### src/rtl/seven_seg_scan_pkg.sv
// Shared display definitions: segment patterns, idle drive levels, scan states
// and the anode-select helper used by the scan controller.
package seven_seg_scan_pkg;

  // Active-low segment patterns, bit order {g,f,e,d,c,b,a}.
  localparam logic [6:0] SEG_0 = 7'b1000000;
  localparam logic [6:0] SEG_1 = 7'b1111001;
  localparam logic [6:0] SEG_2 = 7'b0100100;
  localparam logic [6:0] SEG_3 = 7'b0110000;
  localparam logic [6:0] SEG_4 = 7'b0011001;
  localparam logic [6:0] SEG_5 = 7'b0010010;
  localparam logic [6:0] SEG_6 = 7'b0000010;
  localparam logic [6:0] SEG_7 = 7'b1111000;
  localparam logic [6:0] SEG_8 = 7'b0000000;
  localparam logic [6:0] SEG_9 = 7'b0010000;
  localparam logic [6:0] SEG_A = 7'b0001000;
  localparam logic [6:0] SEG_B = 7'b0000011;
  localparam logic [6:0] SEG_C = 7'b1000110;
  localparam logic [6:0] SEG_D = 7'b0100001;
  localparam logic [6:0] SEG_E = 7'b0000110;
  localparam logic [6:0] SEG_F = 7'b0001110;

  localparam logic [6:0] SEG_OFF = 7'h7F;
  localparam logic [7:0] AN_OFF  = 8'hFF;

  typedef enum logic [1:0] {
    IDLE  = 2'd0,
    BLANK = 2'd1,
    SHOW  = 2'd2
  } state_t;

  // One-hot-low anode for digit idx, or all anodes off when the digit is disabled.
  function automatic logic [7:0] an_select(input logic [2:0] idx, input logic lit);
    logic [7:0] onehot;
    onehot = 8'b0000_0001 << idx;
    return lit ? ~onehot : AN_OFF;
  endfunction

endpackage

### src/rtl/seven_seg_scan_hex_to_seg.sv
// Combinational hex digit to active-low seven-segment decoder.
module hex_to_seg
  import seven_seg_scan_pkg::*;
(
  input  logic [3:0] code,
  output logic [6:0] seg
);

  always_comb begin
    // NOTE: default first so every path assigns seg and no latch is inferred.
    seg = SEG_OFF;
    case (code)
      4'h0: seg = SEG_0;
      4'h1: seg = SEG_1;
      4'h2: seg = SEG_2;
      4'h3: seg = SEG_3;
      4'h4: seg = SEG_4;
      4'h5: seg = SEG_5;
      4'h6: seg = SEG_6;
      4'h7: seg = SEG_7;
      4'h8: seg = SEG_8;
      4'h9: seg = SEG_9;
      4'hA: seg = SEG_A;
      4'hB: seg = SEG_B;
      4'hC: seg = SEG_C;
      4'hD: seg = SEG_D;
      4'hE: seg = SEG_E;
      4'hF: seg = SEG_F;
      default: seg = SEG_OFF;
    endcase
  end

endmodule

### src/rtl/seven_seg_scan.sv
// Eight-digit common-anode scan driver: walks num through the digit mux,
// decodes the returned code and lights one anode per slot with a blank gap.
module seven_seg_scan
  import seven_seg_scan_pkg::*;
#(
  parameter int SCAN_DIV  = 100000,
  parameter int BLANK_CYC = 1000
) (
  input  logic       clk,
  input  logic       rst,
  input  logic       en,
  input  logic [7:0] digit_en,
  input  logic [7:0] dp,
  input  logic [3:0] code,
  output logic [2:0] num,
  output logic [7:0] an,
  output logic [6:0] seg,
  output logic       dp_n,
  output logic       frame_tick
);

  localparam int CW = $clog2(SCAN_DIV);
  localparam logic [CW-1:0] SHOW_LAST  = CW'(SCAN_DIV - 1);
  localparam logic [CW-1:0] BLANK_LAST = CW'(BLANK_CYC - 1);

  state_t        state;
  logic [CW-1:0] cnt;
  logic [6:0]    seg_dec;

  hex_to_seg u_dec (
    .code (code),
    .seg  (seg_dec)
  );

  // NOTE: sequential state uses non-blocking assignments so every register
  // samples pre-edge values, and all registers clear asynchronously on rst.
  always_ff @(posedge clk or posedge rst) begin
    if (rst) begin
      state      <= IDLE;
      cnt        <= '0;
      num        <= 3'd0;
      an         <= AN_OFF;
      seg        <= SEG_OFF;
      dp_n       <= 1'b1;
      frame_tick <= 1'b0;
    end else begin
      // Decode runs in every state; only the anodes decide what is visible.
      seg        <= seg_dec;
      dp_n       <= ~dp[num];
      frame_tick <= 1'b0;

      if (!en) begin
        state <= IDLE;
        cnt   <= '0;
        num   <= 3'd0;
        an    <= AN_OFF;
      end else begin
        case (state)
          IDLE: begin
            state <= BLANK;
            cnt   <= '0;
            an    <= AN_OFF;
          end

          BLANK: begin
            if (cnt == BLANK_LAST) begin
              state <= SHOW;
              cnt   <= '0;
              an    <= an_select(num, digit_en[num]);
            end else begin
              cnt <= cnt + CW'(1);
              an  <= AN_OFF;
            end
          end

          SHOW: begin
            if (cnt == SHOW_LAST) begin
              state      <= BLANK;
              cnt        <= '0;
              num        <= num + 3'd1;
              an         <= AN_OFF;
              frame_tick <= (num == 3'd7);
            end else begin
              // Re-evaluated each cycle so a digit_en change lands on the next edge.
              cnt <= cnt + CW'(1);
              an  <= an_select(num, digit_en[num]);
            end
          end

          default: begin
            state <= IDLE;
            cnt   <= '0;
            num   <= 3'd0;
            an    <= AN_OFF;
          end
        endcase
      end
    end
  end

endmodule

### config.mk
export PLATFORM = asap7
export DESIGN_NAME = seven_seg_scan
export DESIGN_NICKNAME = d
export VERILOG_FILES = /design/src/rtl/seven_seg_scan_pkg.sv /design/src/rtl/seven_seg_scan_hex_to_seg.sv /design/src/rtl/seven_seg_scan.sv
export SDC_FILE = /design/constraint.sdc
export NUM_CORES = 1
export LEC_CHECK = 0
export BUFFER_PORTS_ARGS = -buffer_cell BUFx2_ASAP7_75t_R
export CORE_MARGIN = 2.5
export CORE_UTILIZATION = 57
export CORNER = BC
export CTS_CLUSTER_DIAMETER = 30
export DETAILED_ROUTE_END_ITERATION = 10
export MAX_ROUTING_LAYER = M5
export PLACE_DENSITY = 0.82
export SLEW_MARGIN = 5
export SYNTH_ARGS = -nofsm -noshare
export SYNTH_HDL_FRONTEND = slang
export SYNTH_SLANG_ARGS = --single-unit
### constraint.sdc
# times in ps, capacitances in fF
create_clock -name clk -period 300 [get_ports clk]
set_input_delay 60 -clock clk [delete_from_list [all_inputs] [get_ports clk]]
set_output_delay 60 -clock clk [all_outputs]
set_load 1 [all_outputs]
# Word level (Yosys, flattened, before mapping)
# Memory sizes are Yosys's and may differ from the RTL's. A register that Yosys moved wholly into a read port is not among the register bits.
# Cells that the tools add are included.
dict set report classes {
  n_addsub 2
  order_cmp 1
  eq_ne 8
  shifts 1
  muxes 23
  bitwise_logic 2
  reduce_logical 4
}
# operator n
set op_table {}
lappend op_table {{17-bit two-way mux} 3}
lappend op_table {{17-bit case mux with 2 select lines} 1}
lappend op_table {{8-bit two-way mux} 4}
lappend op_table {{17-bit by 1-bit adder with 17-bit output, second input constant} 1}
lappend op_table {{17-bit by 10-bit equality test with 1-bit output, second input constant} 1}
lappend op_table {{17-bit equality test, second input constant} 1}
lappend op_table {{8-bit case mux with 2 select lines} 1}
lappend op_table {{8-bit inverter} 1}
lappend op_table {{1-bit by 3-bit << shifter with 8-bit output, first input constant} 1}
lappend op_table {{1-bit binary-select mux with 3-bit select} 2}
lappend op_table {{2-bit two-way mux} 3}
lappend op_table {{3-bit two-way mux} 2}
lappend op_table {{3-bit != test, second input constant} 2}
lappend op_table {{2-bit case mux with 3 select lines} 1}
lappend op_table {{3-bit case mux with 2 select lines} 1}
lappend op_table {{1-bit two-way mux} 5}
lappend op_table {{3-bit by 4-bit < comparator with 1-bit output, second input constant} 1}
lappend op_table {{2-bit AND reduction} 2}
lappend op_table {{3-bit by 1-bit adder with 3-bit output, second input constant} 1}
lappend op_table {{3-bit equality test, second input constant} 1}
lappend op_table {{2-bit by 1-bit equality test with 1-bit output, second input constant} 1}
lappend op_table {{2-bit equality test, second input constant} 1}
lappend op_table {{2-bit zero test} 1}
lappend op_table {{2-bit != test, second input constant} 1}
lappend op_table {{2 further kinds} 2}
dict set report word_totals {
  register_bits 32
  mem_bits_ro 112
  inputBits 23
  out_inout_bits 20
  word_cells 48
  memories 1
}
# name depth word_bits rd rd_clocked_by_memory_dff wr line_no
set memory_table {}
lappend memory_table {{(no name shown)} 16 7 1 1 0 seven_seg_scan_hex_to_seg.sv:12} ;# case (code)

# Logic depth before layout (Yosys ltp)
# Gate-level depths: netlist (run 1).
dict set report depth {
  word_depth 6
  mapped_depth 8
  depth_no_buf 5
}

# By module
# A second synthesis (run 1) with hierarchy kept.
dict set report unflattened {
  hier_cells 253
  area_unflattened_um2 35.021
}
# mod n_inst cells_each area_per_inst_um2 seq_area_each_um2
set modules_own_cells {}
lappend modules_own_cells {seven_seg_scan 1 218 31.449 14.784}
lappend modules_own_cells {hex_to_seg 1 35 3.572 0.000}

# Worst setup path after synthesis (run 1)
# OpenSTA, ideal clock, no wires.
dict set report synth_path {
  kind {register -> register}
  from {reg cnt[1]}
  to {reg cnt[16]}
  setup_time_ps 14.6
  arrival_time_ps 230.5
  required_time_ps 285.4
  path_slack_ps 55.0
  path_stages_with_launch 8
  n_path_buf 2
  period_less_slack_ps 245.0
  path_cell_list {DFFASRHQNx1 > OR5x1 > BUFx3 > OR5x1 > BUFx3 > OR5x1 > XOR2x2 > AND2x4}
}
dict set report synth_via {
  elab_chain_len 4
  word_cells_on_any_way 7
  cone_classes {add/sub (1); eq/ne (2); mux (4)}
}
# item line_no
set synth_rtl {}
lappend synth_rtl {{start: declaration} seven_seg_scan.sv:27} ;# logic [CW-1:0] cnt;
lappend synth_rtl {{start signal: assignment} seven_seg_scan.sv:71} ;# cnt <= cnt + CW'(1);
lappend synth_rtl {{start signal: assignment} seven_seg_scan.sv:85} ;# cnt <= cnt + CW'(1);
lappend synth_rtl {{17-bit by 1-bit adder with 17-bit output (tied with other cells)} {seven_seg_scan.sv:71, seven_seg_scan.sv:85}}
lappend synth_rtl {{17-bit two-way mux (on tied branches)} {seven_seg_scan.sv:77, seven_seg_scan.sv:66}}
lappend synth_rtl {{17-bit case mux with 2 select lines *} seven_seg_scan.sv:58} ;# case (state)
lappend synth_rtl {{17-bit two-way mux *} seven_seg_scan.sv:52} ;# if (!en) begin
# Mark *: on every way between the ends. The rest lies on a longest branch, timed or not.
# A chain may end at the register's enable or synchronous reset.

# Final worst setup path (run 1)
# Same ends and word-level chain as after synthesis.

==> results of run 1 <==
## power groups by stage
stage	registers, mW	clock network, mW	logic [mW]
final	0.137	0.0940	0.0515
after CTS	0.137	0.0959	0.0514
after floorplan	0.140	0	0.0408
after global routing	0.138	0.102	0.0543
after detailed placement	0.142	0	0.0512
after global placement	0.141	0	0.0508
## stage by stage
stage | total power, mW | setup slack (ps) | util [%]
3_5_place_dp | 0.193 | 46.6 | 69.7
2_1_floorplan | 0.181 | 55.0 | -
3_3_place_gp | 0.192 | 48.1 | 69.7
5_1_grt | 0.294 | 33.1 | 70.8
4_1_cts | 0.285 | 40.6 | 70.8
6_report | 0.283 | 39.0 | 70.8
## registers in the layout, summed over array words and instances (netlist names)
register and cells:
num 3, state 2, cnt 17, frame_tick 1
seg 7, dp_n 1, an 8
## worst register-to-register path, delay by kind of cell (launching register included)
| kind | cells | stage delay [ps] |
|---|---|---|
| flip-flops | 1 | 60 |
| XOR/XNOR | 1 | 27 |
| AND/OR/NAND/NOR | 4 | 160 |
## final timing paths
check                              startpoint                  to  slack (ps)  cells after the start
max in group asynchronous                 rst      dp_n$_DFF_PP1_         193                      3
hold reg to reg            num[2]$_DFFE_PP0P_      dp_n$_DFF_PP1_          50                      1
min in group asynchronous                 rst  num[1]$_DFFE_PP0P_          45                      3
setup / recovery             cnt[1]$_DFF_PP0_   cnt[16]$_DFF_PP0_          39                      5
hold / removal                          dp[7]      dp_n$_DFF_PP1_          40                      3
setup reg to reg             cnt[1]$_DFF_PP0_   cnt[16]$_DFF_PP0_          39                      5
## cell families (layout without fill, tap and decap cells)
group / count (synthesis) / after routing / synth area share (%)
AO/OA/AOI/OAI: 40 / 40 / 13.5
XOR/XNOR: 8 / 8 / 3.90
AND/OR/NAND/NOR: 98 / 98 / 29.0
other: 1 / 39 / 0.133
flip-flops: 39 / 39 / 44.9
buffers and inverters: 51 / 91 / 8.15
adder cells (fa/ha/maj): 1 / 1 / 0.399
## layout make-up
type,instances,area [sq um],share of cell area (%)
multi-input cells,147,15.4,39.5
flip-flops and latches,39,14.8,37.9
repair buffers,44,3.24,8.30
inverters,39,1.71,4.37
tie cells,39,1.71,4.37
well taps,54,1.57,4.04
clock buffers,6,0.437,1.12
clock inverters,2,0.146,0.374
## cells in the mapped netlist (all sizes together)
library cell / count / area share (%)
AND2: 15 / 4.2
AND3: 16 / 4.3
AND4: 7 / 2.2
AND5: 3 / 1.1
AO21: 15 / 4.0
AO22: 4 / 1.6
AO222: 1 / 0.53
AO31: 1 / 0.71
AO32: 3 / 1.1
BUF: 12 / 3.0
DFFASRHQN: 39 / 45
INV: 39 / 5.2
MAJ: 1 / 0.40
NAND2: 15 / 4.0
NAND3: 4 / 1.9
NOR2: 6 / 1.6
NOR3: 1 / 0.49
OA21: 3 / 0.93
OA211: 6 / 2.1
OA22: 1 / 0.44
OAI21: 6 / 2.1
OR2: 6 / 1.6
OR3: 11 / 3.2
OR4: 11 / 3.5
OR5: 3 / 1.1
TIEHI: 1 / 0.13
XNOR2: 5 / 2.4
XOR2: 3 / 1.5
## layer usage
layer	wire length [um]	GRT usage (%)	part of all wire, %
M6	0	-	0
M3	297	8.98	47
M5	22	1.48	3.5
M2	256	11.0	41
M4	52	1.62	8.3
M7	0	-	0
==> flow_summary.rst, run 1 <==
.. list-table::
   :header-rows: 1

   * - Metric
     - Value
   * - Power per cell area
     - a little over 7000 nW/um^2
   * - Number of clock buffers inserted by TritonCTS
     - 5
   * - Number of clock sinks
     - 39
   * - Shortest clock period the worst path allows after layout
     - 261 ps
   * - Boundary Pins
     - 43
   * - Clock tree root driver cell
     - BUFx2
   * - Remaining antenna violation count after routing
     - 0
   * - Via count of the first global-routing pass
     - ~2100
   * - Initial core utilization
     - 59.7%
   * - Most common library cell in the layout ignoring fill and taps
     - BUFx2
   * - Clock transition at the registers of the reported paths
     - approximately 27 ps
   * - Unrepaired setup endpoints after global routing
     - false
   * - Final nets
     - 338
   * - Average via count per standard cell
     - 6.30
   * - Tightest hold margin
     - approximately 40 ps
   * - Switching part of the total power
     - approximately a third
   * - Max Fanout on Critical Path
     - 7
   * - Maximum clock skew at final layout
     - approximately 4.8 ps
   * - DR pass1 iterations
     - 3
   * - Result of the run
     - complete, no violations
   * - Crit end category
     - flop
   * - Distinct cell type count of the synthesized netlist
     - 34
   * - Row count
     - 27
   * - Sequential area share after synthesis
     - between 40% and 50%
   * - Dpl cells
     - between 300 and 400
   * - WP data arrival
     - about 290 ps
   * - Number of hold buffers added after cts
     - 0
   * - Final count of pins violating max slew
     - 0
   * - Commonest cells after routing, fill and taps aside
     - BUFx2 (48), INVx1 (39), DFFASRHQNx1 (39), TIEHIx1 (39), AND3x1 (16)
   * - Class of the worst hold path
     - in2reg
   * - H-tree depth reported by CTS
     - 2
   * - Total standard cell area after synthesis
     - between 30 and 40 sq um
   * - Die outline height
     - 12.6 um
   * - Average cell area after synthesis
     - 0.138 sq um
   * - F_max
     - ~3800 MHz
   * - Slowest CP cell
     - DFFASRHQNx1
   * - Psw
     - approximately 0.095 mW
   * - Maximum clock path buffer count
     - 2
   * - Number of vias in the routed layout
     - 2331
   * - Core region area
     - 55.1 sq um
   * - Gp weighted congestion
     - 0.608
   * - Logic gate share of total power
     - between 10% and 20%
   * - Finished Cell Area
     - slightly below 40 sq um
   * - Number of standard cells after synthesis
     - roughly 240
   * - Sequential share of power
     - between 40% and 50%
   * - Setup TNS Final
     - 0 ps
   * - Global-route usage over all layers
     - 6.17%
   * - Total congestion overflow
     - 0
   * - Wire length of the first global-routing pass
     - 1010 um
   * - Critical path start-end classification
     - reg2reg
   * - Area growth from synthesis to final layout
     - 18.5%
   * - Most frequent cell on the critical path
     - OR5x1
   * - CP bufs+invs
     - 0
   * - Internal Dissipation
     - 0.187 mW
   * - Number of fill cells
     - between 200 and 300
   * - Critical path required time
     - roughly 330 ps
   * - Max-slew headroom
     - ~62%
   * - Cells traversed along the worst timing path
     - OR5x1, OR5x1, OR5x1, XOR2x2, AND2x4
   * - Measured slew at the worst slew-check pin
     - between 100 and 150 ps
   * - Synth Warn #
     - 1
   * - Fraction of final layout cells sized beyond drive strength 1
     - about 31%
   * - CTS tree
     - done
   * - Clock insertion delay at the later pin of the skew report
     - 40 ps
   * - Resized cells post-CTS
     - 0
   * - Post-CTS setup buffer count
     - 0
   * - CP Launch Type
     - flop
   * - Largest net degree at the start of global routing
     - 40
   * - X dimension of the die
     - 12.6 um
   * - Area of the die
     - 159 sq um
   * - Count of buffers from port buffering
     - between 40 and 50
   * - Final count of hold timing violations
     - 0
   * - Placed cell area
     - between 30 and 40 sq um
   * - Initial detailed-routing violation count
     - slightly above 80
   * - DRC violations left
     - 0
   * - Final setup violating endpoints
     - 0
   * - Cell class contributing the biggest share of worst-path delay
     - simple AND/OR/NAND/NOR gates
   * - Ant diodes
     - 0
   * - Wirelength per Cell
     - 1.70 um
   * - Sum of routed wire length over all layers
     - around 630 um
   * - Clock network fraction of total power
     - 33.2%
   * - Largest stage delay on the critical path
     - between 50 and 60 ps
   * - Final worst path period share
     - between 80% and 90%
   * - Worst-case vdd ir drop
     - about 1800 uV
   * - Estimated wirelength of the detail-placed design
     - 488 um
   * - Post-route insts no fill
     - 370
   * - # Max-Cap Violations
     - 0
   * - Static power due to leakage
     - between 15 and 20 nW
   * - Flip-flop and latch count after synthesis
     - 39
Note: power is estimated with default switching activity, not from simulation.
==> inputs of run 2 (changes only) <==
- CORE_UTILIZATION: 57 -> 51
- PLACE_DENSITY: 0.82 -> 0.89
- clock period: 300 -> 210 ps (I/O delays scaled with it)
==> flow_summary.rst, run 2 (same netlist as run 1, synthesis figures left out) <==
.. list-table::
   :header-rows: 1

   * - Metric
     - Value
   * - Dpl cells
     - 381 (was 362)
   * - Static power due to leakage
     - 21.9 nW (was 19.0 nW)
   * - WP data arrival
     - 238 ps (was 286 ps)
   * - Maximum clock skew at final layout
     - 3.60 ps (was 4.80 ps)
   * - Die outline height
     - 13.0 um (was 12.6 um)
   * - Sum of routed wire length over all layers
     - 629 um (unchanged)
   * - Source of the worst hold timing path
     - code[0] (was dp[7])
   * - Fraction of final layout cells sized beyond drive strength 1
     - 34.8% (was 31.0%)
   * - Final nets
     - 355 (was 338)
   * - Global-route usage over all layers
     - 6.00% (was 6.17%)
   * - Clock tree root driver cell
     - BUFx2 (unchanged)
   * - Timing startpoint of the critical path
     - cnt[2]$_DFF_PP0_ (was cnt[1]$_DFF_PP0_)
   * - Boundary Pins
     - 43 (unchanged)
   * - Result of the run
     - complete, no violations (unchanged)
   * - Resized cells post-CTS
     - 0 (unchanged)
   * - Destination of the worst register-to-register timing path
     - cnt[12]$_DFF_PP0_ (was cnt[16]$_DFF_PP0_)
   * - Post-route insts no fill
     - 391 (was 370)
   * - Post-route total power
     - 0.431 mW (was 0.283 mW)
   * - Number of clock buffers inserted by TritonCTS
     - 5 (unchanged)
   * - Shortest clock period the worst path allows after layout
     - 210 ps (was 261 ps)
   * - Final setup violating endpoints
     - 0 (unchanged)
   * - Ant diodes
     - 0 (unchanged)
   * - Most common library cell in the layout ignoring fill and taps
     - BUFx2 (unchanged)
   * - Via count of the first global-routing pass
     - 2279 (was 2097)
   * - Unrepaired setup endpoints after global routing
     - true (was false)
   * - Worst Hold Path Cells
     - 2 (was 3)
   * - Critical path required time
     - 238 ps (was 325 ps)
   * - Core region area
     - 62.6 sq um (was 55.1 sq um)
   * - Number of clock sinks
     - 39 (unchanged)
   * - Gp weighted congestion
     - 0.603 (was 0.608)
   * - Final count of pins violating max slew
     - 0 (unchanged)
   * - Worst-case vdd ir drop
     - 3560 uV (was 1770 uV)
   * - Initial core utilization
     - 52.6% (was 59.7%)
   * - Max FFs per register
     - 17 (unchanged)
   * - Final count of hold timing violations
     - 0 (unchanged)
   * - Hold Path Sink
     - seg[4]$_DFF_PP1_ (was dp_n$_DFF_PP1_)
   * - Layout Utilization
     - 65.2% (was 70.8%)
   * - Clock transition at the registers of the reported paths
     - 25 ps (was 27 ps)
   * - FF-to-FF Start
     - cnt[2]$_DFF_PP0_ (was cnt[1]$_DFF_PP0_)
   * - Number of hold buffers added after cts
     - 0 (unchanged)
   * - Finished Cell Area
     - 40.8 sq um (was 39.0 sq um)
   * - Largest registers
     - cnt (17), an (8), seg (7) (unchanged)
   * - Number of vias in the routed layout
     - 2357 (was 2331)
   * - Area of the die
     - 170 sq um (was 159 sq um)
   * - Critical path start-end classification
     - reg2reg (unchanged)
   * - CTS tree
     - done (unchanged)
   * - Count of buffers from port buffering
     - 42 (unchanged)
   * - Tightest hold margin
     - 23.3 ps (was 40.0 ps)
   * - Area growth from synthesis to final layout
     - 23.9% (was 18.5%)
   * - R2R depth
     - 6 (was 5)
   * - Wire length of the first global-routing pass
     - 1020 um (was 1010 um)
   * - Register with the most flip-flops
     - cnt (unchanged)
   * - Total congestion overflow
     - 0 (unchanged)
   * - Average via count per standard cell
     - 6.03 (was 6.30)
   * - Remaining antenna violation count after routing
     - 0 (unchanged)
   * - Clock insertion delay at the later pin of the skew report
     - 38 ps (was 40 ps)
   * - Commonest cells after routing, fill and taps aside
     - BUFx2 (49), INVx1 (39), DFFASRHQNx1 (39), TIEHIx1 (39), BUFx3 (19) (was BUFx2 (48), INVx1 (39), DFFASRHQNx1 (39), TIEHIx1 (39), AND3x1 (16))
   * - Estimated wirelength of the detail-placed design
     - 516 um (was 488 um)
   * - F_max
     - 4770 MHz (was 3830 MHz)
   * - Measured slew at the worst slew-check pin
     - 101 ps (was 120 ps)
   * - Max-slew headroom
     - 68.3% (was 62.5%)
   * - H-tree depth reported by CTS
     - 2 (unchanged)
   * - DRC violations left
     - 0 (unchanged)
   * - Final worst path period share
     - 99.9% (was 87.0%)
   * - DR pass1 iterations
     - 3 (unchanged)
   * - Max Fanout on Critical Path
     - 4 (was 7)
   * - CP Launch Type
     - flop (unchanged)
   * - Largest net degree at the start of global routing
     - 40 (unchanged)
   * - Maximum clock path buffer count
     - 2 (unchanged)
   * - Initial detailed-routing violation count
     - 71 (was 82)
   * - Setup slack, reg-to-reg
     - 0.2 ps (was 39 ps)
   * - Placed cell area
     - 39.9 sq um (was 38.4 sq um)
   * - Row count
     - 29 (was 27)
   * - Wirelength per Cell
     - 1.61 um (was 1.70 um)
   * - X dimension of the die
     - 13.0 um (was 12.6 um)
   * - Crit end category
     - flop (unchanged)
   * - # Max-Cap Violations
     - 0 (unchanged)
   * - Class of the worst hold path
     - in2reg (unchanged)
   * - Power per cell area
     - 10600 nW/um^2 (was 7250 nW/um^2)
[run 2: changes by cell type in the layout (fill, tap and decap cells not counted)]
cell and change:
AO22x1 -1, INVx3 -2, BUFx2 +1, BUFx3 +17, AO22x2 +1, BUFx12 +1
[run 2: per-stage QoR]
| step | worst slack (ps) | setup TNS [ps] |
|---|---|---|
| after floorplan | -33.3 | -93.3 |
| after global placement | -3.36 | -3.36 |
| after detailed placement | -7.52 | -7.52 |
| after CTS | -0.726 | -1.31 |
| after global routing | -4.63 | -7.48 |
| final | 0.226 | 0 |
[run 2: repair_timing]
action / in CTS / in global routing
endpoints found under the setup margin: 2 / 2
pin swaps: 6 / 2
setup buffers: 2 / 0
hold endpoints to repair: 0 / 0
[run 2: worst max-delay path, stage by stage (launching register included)]
cell         delay (ps)
DFFASRHQNx1          46
OR5x1                37
OR5x1                39
BUFx3                18
OR3x4                32
NAND2x1               8
AND3x1               18
[run 2: report_power, final]
group / internal [mW] / total [mW] / switching, mW
clock network: 0.0762 / 0.161 / 0.0851
registers: 0.191 / 0.195 / 0.00467
logic: 0.0340 / 0.0745 / 0.0405
total: 0.301 / 0.431 / 0.130
[run 2: area by class of cell]
cell class              instances  area [sq um]
inverters                      39          1.71
tie cells                      39          1.71
fillers                       334          21.8
clock buffers                   8         0.744
flip-flops and latches         39          14.8
repair buffers                 61          4.72
multi-input cells             147          15.4
well taps                      58          1.69
[run 2: metal layers]
metal  GRT usage (%)  wire length [um]  part of all wire (%)  up-vias
M7                 -                 0                     0        -
M6                 -                 0                     0        0
M5              1.84                31                   4.9        0
M4              1.92                72                    11       27
M3              9.76               323                    51      107
M2              8.82               201                    32     1265
M1                 -                 -                     -      958
[run 2: worst max-delay path by stage]
| stage | to | slack (ps) | cells after the start |
|---|---|---|---|
| 4_1_cts | cnt[12]$_DFF_PP0_ | -0.7 | 6 |
| 3_5_place_dp | cnt[16]$_DFF_PP0_ | -8 | 5 |
| 3_3_place_gp | cnt[16]$_DFF_PP0_ | -3 | 5 |
| 6_report | cnt[12]$_DFF_PP0_ | 0.2 | 6 |
| 2_1_floorplan | cnt[16]$_DFF_PP0_ | -33 | 8 |
| 5_1_grt | cnt[12]$_DFF_PP0_ | -5 | 6 |
==> inputs of run 3 (changes only) <==
- CORE_ASPECT_RATIO: not set -> 0.6
==> flow_summary.rst, run 3 (same netlist as run 1, synthesis figures left out) <==
.. list-table::
   :header-rows: 1

   * - Metric
     - Value
   * - Result of the run
     - finished with violations (was complete, no violations)
   * - Failing checks
     - setup timing
   * - Psw
     - 0.128 mW (was 0.130 mW)
   * - Final nets
     - 354 (was 355)
   * - Estimated wirelength of the detail-placed design
     - 545 um (was 516 um)
   * - Measured slew at the worst slew-check pin
     - 65.9 ps (was 101 ps)
   * - Clock insertion delay at the later pin of the skew report
     - 38 ps (about the same)
   * - Class of the worst hold path
     - in2async (was in2reg)
   * - DRC violations left
     - 0 (unchanged)
   * - Ant diodes
     - 0 (unchanged)
   * - Number of hold buffers added after cts
     - 0 (unchanged)
   * - Area of the die
     - 173 sq um (was 170 sq um)
   * - Maximum clock path buffer count
     - 2 (unchanged)
   * - Remaining antenna violation count after routing
     - 0 (unchanged)
   * - Gp weighted congestion
     - 0.611 (was 0.603)
   * - Worst-case vdd ir drop
     - 4700 uV (was 3560 uV)
   * - Register with the most flip-flops
     - cnt (unchanged)
   * - Setup TNS Final
     - -5.70 ps (was 0 ps)
   * - Global-route usage over all layers
     - 6.14% (was 6.00%)
   * - Tightest hold margin
     - 19.8 ps (was 23.3 ps)
   * - Area growth from synthesis to final layout
     - 21.8% (was 23.9%)
   * - Dpl cells
     - 366 (was 381)
   * - FF-to-FF Start
     - cnt[3]$_DFF_PP0_ (was cnt[2]$_DFF_PP0_)
   * - WP data arrival
     - 241 ps (was 238 ps)
   * - Final count of hold timing violations
     - 0 (unchanged)
   * - R2R depth
     - 5 (was 6)
   * - Largest net degree at the start of global routing
     - 20 (was 40)
   * - Unrepaired setup endpoints after global routing
     - true (unchanged)
   * - Final count of pins violating max slew
     - 0 (unchanged)
   * - Row count
     - 22 (was 29)
   * - F_max
     - 4640 MHz (was 4770 MHz)
   * - DR WL M3
     - 298 um (was 323 um)
   * - CP Launch Type
     - flop (unchanged)
   * - DR pass1 iterations
     - 3 (unchanged)
   * - Critical path required time
     - 235 ps (was 238 ps)
   * - Total congestion overflow
     - 0 (unchanged)
   * - Fraction of final layout cells sized beyond drive strength 1
     - 34.2% (was 34.8%)
   * - Max-slew headroom
     - 79.4% (was 68.3%)
   * - Wirelength per Cell
     - 1.78 um (was 1.61 um)
   * - Post-route total power
     - 0.393 mW (was 0.431 mW)
   * - Largest registers
     - cnt (17), an (8), seg (7) (unchanged)
   * - DR WL M4
     - 88 um (was 72 um)
   * - Setup slack, reg-to-reg
     - -6 ps (was 0.2 ps)
   * - Shortest clock period the worst path allows after layout
     - 216 ps (was 210 ps)
   * - Wire length of the first global-routing pass
     - 1060 um (was 1020 um)
   * - Switching part of the total power
     - 32.6% (was 30.2%)
   * - Maximum clock skew at final layout
     - 3.23 ps (was 3.60 ps)
   * - Max Fanout on Critical Path
     - 5 (was 4)
   * - Via count of the first global-routing pass
     - 2239 (was 2279)
   * - Boundary Pins
     - 43 (unchanged)
   * - Clock network fraction of total power
     - 30.7% (was 37.4%)
   * - WL M2
     - 242 um (was 201 um)
   * - Destination of the worst register-to-register timing path
     - cnt[16]$_DFF_PP0_ (was cnt[12]$_DFF_PP0_)
   * - Logic gate share of total power
     - 19.5% (was 17.3%)
   * - Static power due to leakage
     - 21.5 nW (was 21.9 nW)
   * - Power per cell area
     - 9790 nW/um^2 (was 10600 nW/um^2)
   * - Internal Dissipation
     - 0.265 mW (was 0.301 mW)
   * - Count of buffers from port buffering
     - 42 (unchanged)
   * - Worst Setup EP
     - cnt[16]$_DFF_PP0_ (was cnt[12]$_DFF_PP0_)
   * - Crit end category
     - flop (unchanged)
   * - X dimension of the die
     - 15.4 um (was 13.0 um)
   * - Number of vias in the routed layout
     - 2455 (was 2357)
   * - Clock tree root driver cell
     - BUFx2 (unchanged)
   * - H-tree depth reported by CTS
     - 2 (unchanged)
   * - Post-route insts no fill
     - 374 (was 391)
   * - Critical path start-end classification
     - reg2reg (unchanged)
   * - Core region area
     - 61.3 sq um (was 62.6 sq um)
   * - Number of clock buffers inserted by TritonCTS
     - 5 (unchanged)
   * - Average via count per standard cell
     - 6.56 (was 6.03)
   * - Most common library cell in the layout ignoring fill and taps
     - BUFx2 (unchanged)
   * - Number of clock sinks
     - 39 (unchanged)
   * - Die outline height
     - 11.2 um (was 13.0 um)
   * - Sum of routed wire length over all layers
     - 664 um (was 629 um)
   * - Sequential share of power
     - 49.8% (was 45.3%)
   * - Max FFs per register
     - 17 (unchanged)
   * - Initial core utilization
     - 53.7% (was 52.6%)
   * - Final setup violating endpoints
     - 1 (was 0)
   * - # Max-Cap Violations
     - 0 (unchanged)
   * - Smallest setup slack after layout
     - -5.70 ps (was 0.226 ps)
   * - Clock transition at the registers of the reported paths
     - 24 ps (was 25 ps)
   * - Final worst path period share
     - 103% (was 99.9%)
   * - Timing startpoint of the critical path
     - cnt[3]$_DFF_PP0_ (was cnt[2]$_DFF_PP0_)
   * - CTS tree
     - done (unchanged)
   * - Initial detailed-routing violation count
     - 77 (was 71)
   * - Commonest cells after routing, fill and taps aside
     - BUFx2 (48), INVx1 (39), DFFASRHQNx1 (39), TIEHIx1 (39) (was BUFx2 (49), INVx1 (39), DFFASRHQNx1 (39), TIEHIx1 (39), BUFx3 (19))
## run 3: cell count changes in the layout (fill, tap and decap cells not counted), sizes merged
cell,change
BUF,-3
## run 3: area by class of cell
cell class / instances / area [sq um]
Fill cell: 316 / 21.2
Multi-Input combinational cell: 147 / 15.4
Sequential cell: 39 / 14.8
Timing Repair Buffer: 60 / 4.75
Inverter: 39 / 1.71
Tie cell: 39 / 1.71
Tap cell: 44 / 1.28
Clock buffer: 6 / 0.437
## run 3: worst min path at each step
| stage | slack, ps | cells past startpoint | endpoint | from |
|---|---|---|---|---|
| 2_1_floorplan | 47 | 2 | cnt[12]$_DFF_PP0_ | cnt[12]$_DFF_PP0_ |
| 3_3_place_gp | 49 | 2 | cnt[12]$_DFF_PP0_ | cnt[12]$_DFF_PP0_ |
| 3_5_place_dp | 50 | 2 | cnt[12]$_DFF_PP0_ | cnt[12]$_DFF_PP0_ |
| 4_1_cts | 20 | 2 | an[2]$_DFF_PP1_ | rst |
| 5_1_grt | 19 | 2 | an[7]$_DFF_PP1_ | rst |
| 6_report | 20 | 2 | an[2]$_DFF_PP1_ | rst |
## run 3: stage by stage
step / util [%] / setup slack, ps / instance area, sq um
after floorplan: - / -33.3 / 34.6
after global placement: 64.4 / -4.03 / 39.5
after detailed placement: 64.4 / -7.40 / 39.5
after CTS: 65.3 / -5.44 / 40.0
after global routing: 65.4 / -11.4 / 40.1
final: 65.4 / -5.70 / 40.1
## run 3: per-layer routing
metal,GRT usage [%],vias to the layer above,part of all wire [%]
M3,8.40,184,45
M5,1.79,0,5.0
M1,-,954,-
M6,-,0,0
M4,2.03,32,13
M2,10.9,1285,36
M7,-,-,0
## run 3: timing repair
action	in CTS	in global routing
setup buffers	1	1
resized for setup	0	0
setup endpoints to repair	2	4
pin swaps	2	1
## run 3: critical path, cell delays in order, from the launching register on
cell and delay, ps:
DFFASRHQNx1 45, OR5x1 36, OR5x1 44, OR5x1 37, XOR2x2 26, AND2x4 13
## run 3: power groups by stage
stage	clock (mW)	combinational [mW]	sequential, mW
after CTS	0.121	0.0764	0.196
final	0.121	0.0765	0.196
after global routing	0.129	0.0805	0.196
after global placement	0	0.0753	0.202
after detailed placement	0	0.0764	0.202
after floorplan	0	0.0587	0.200
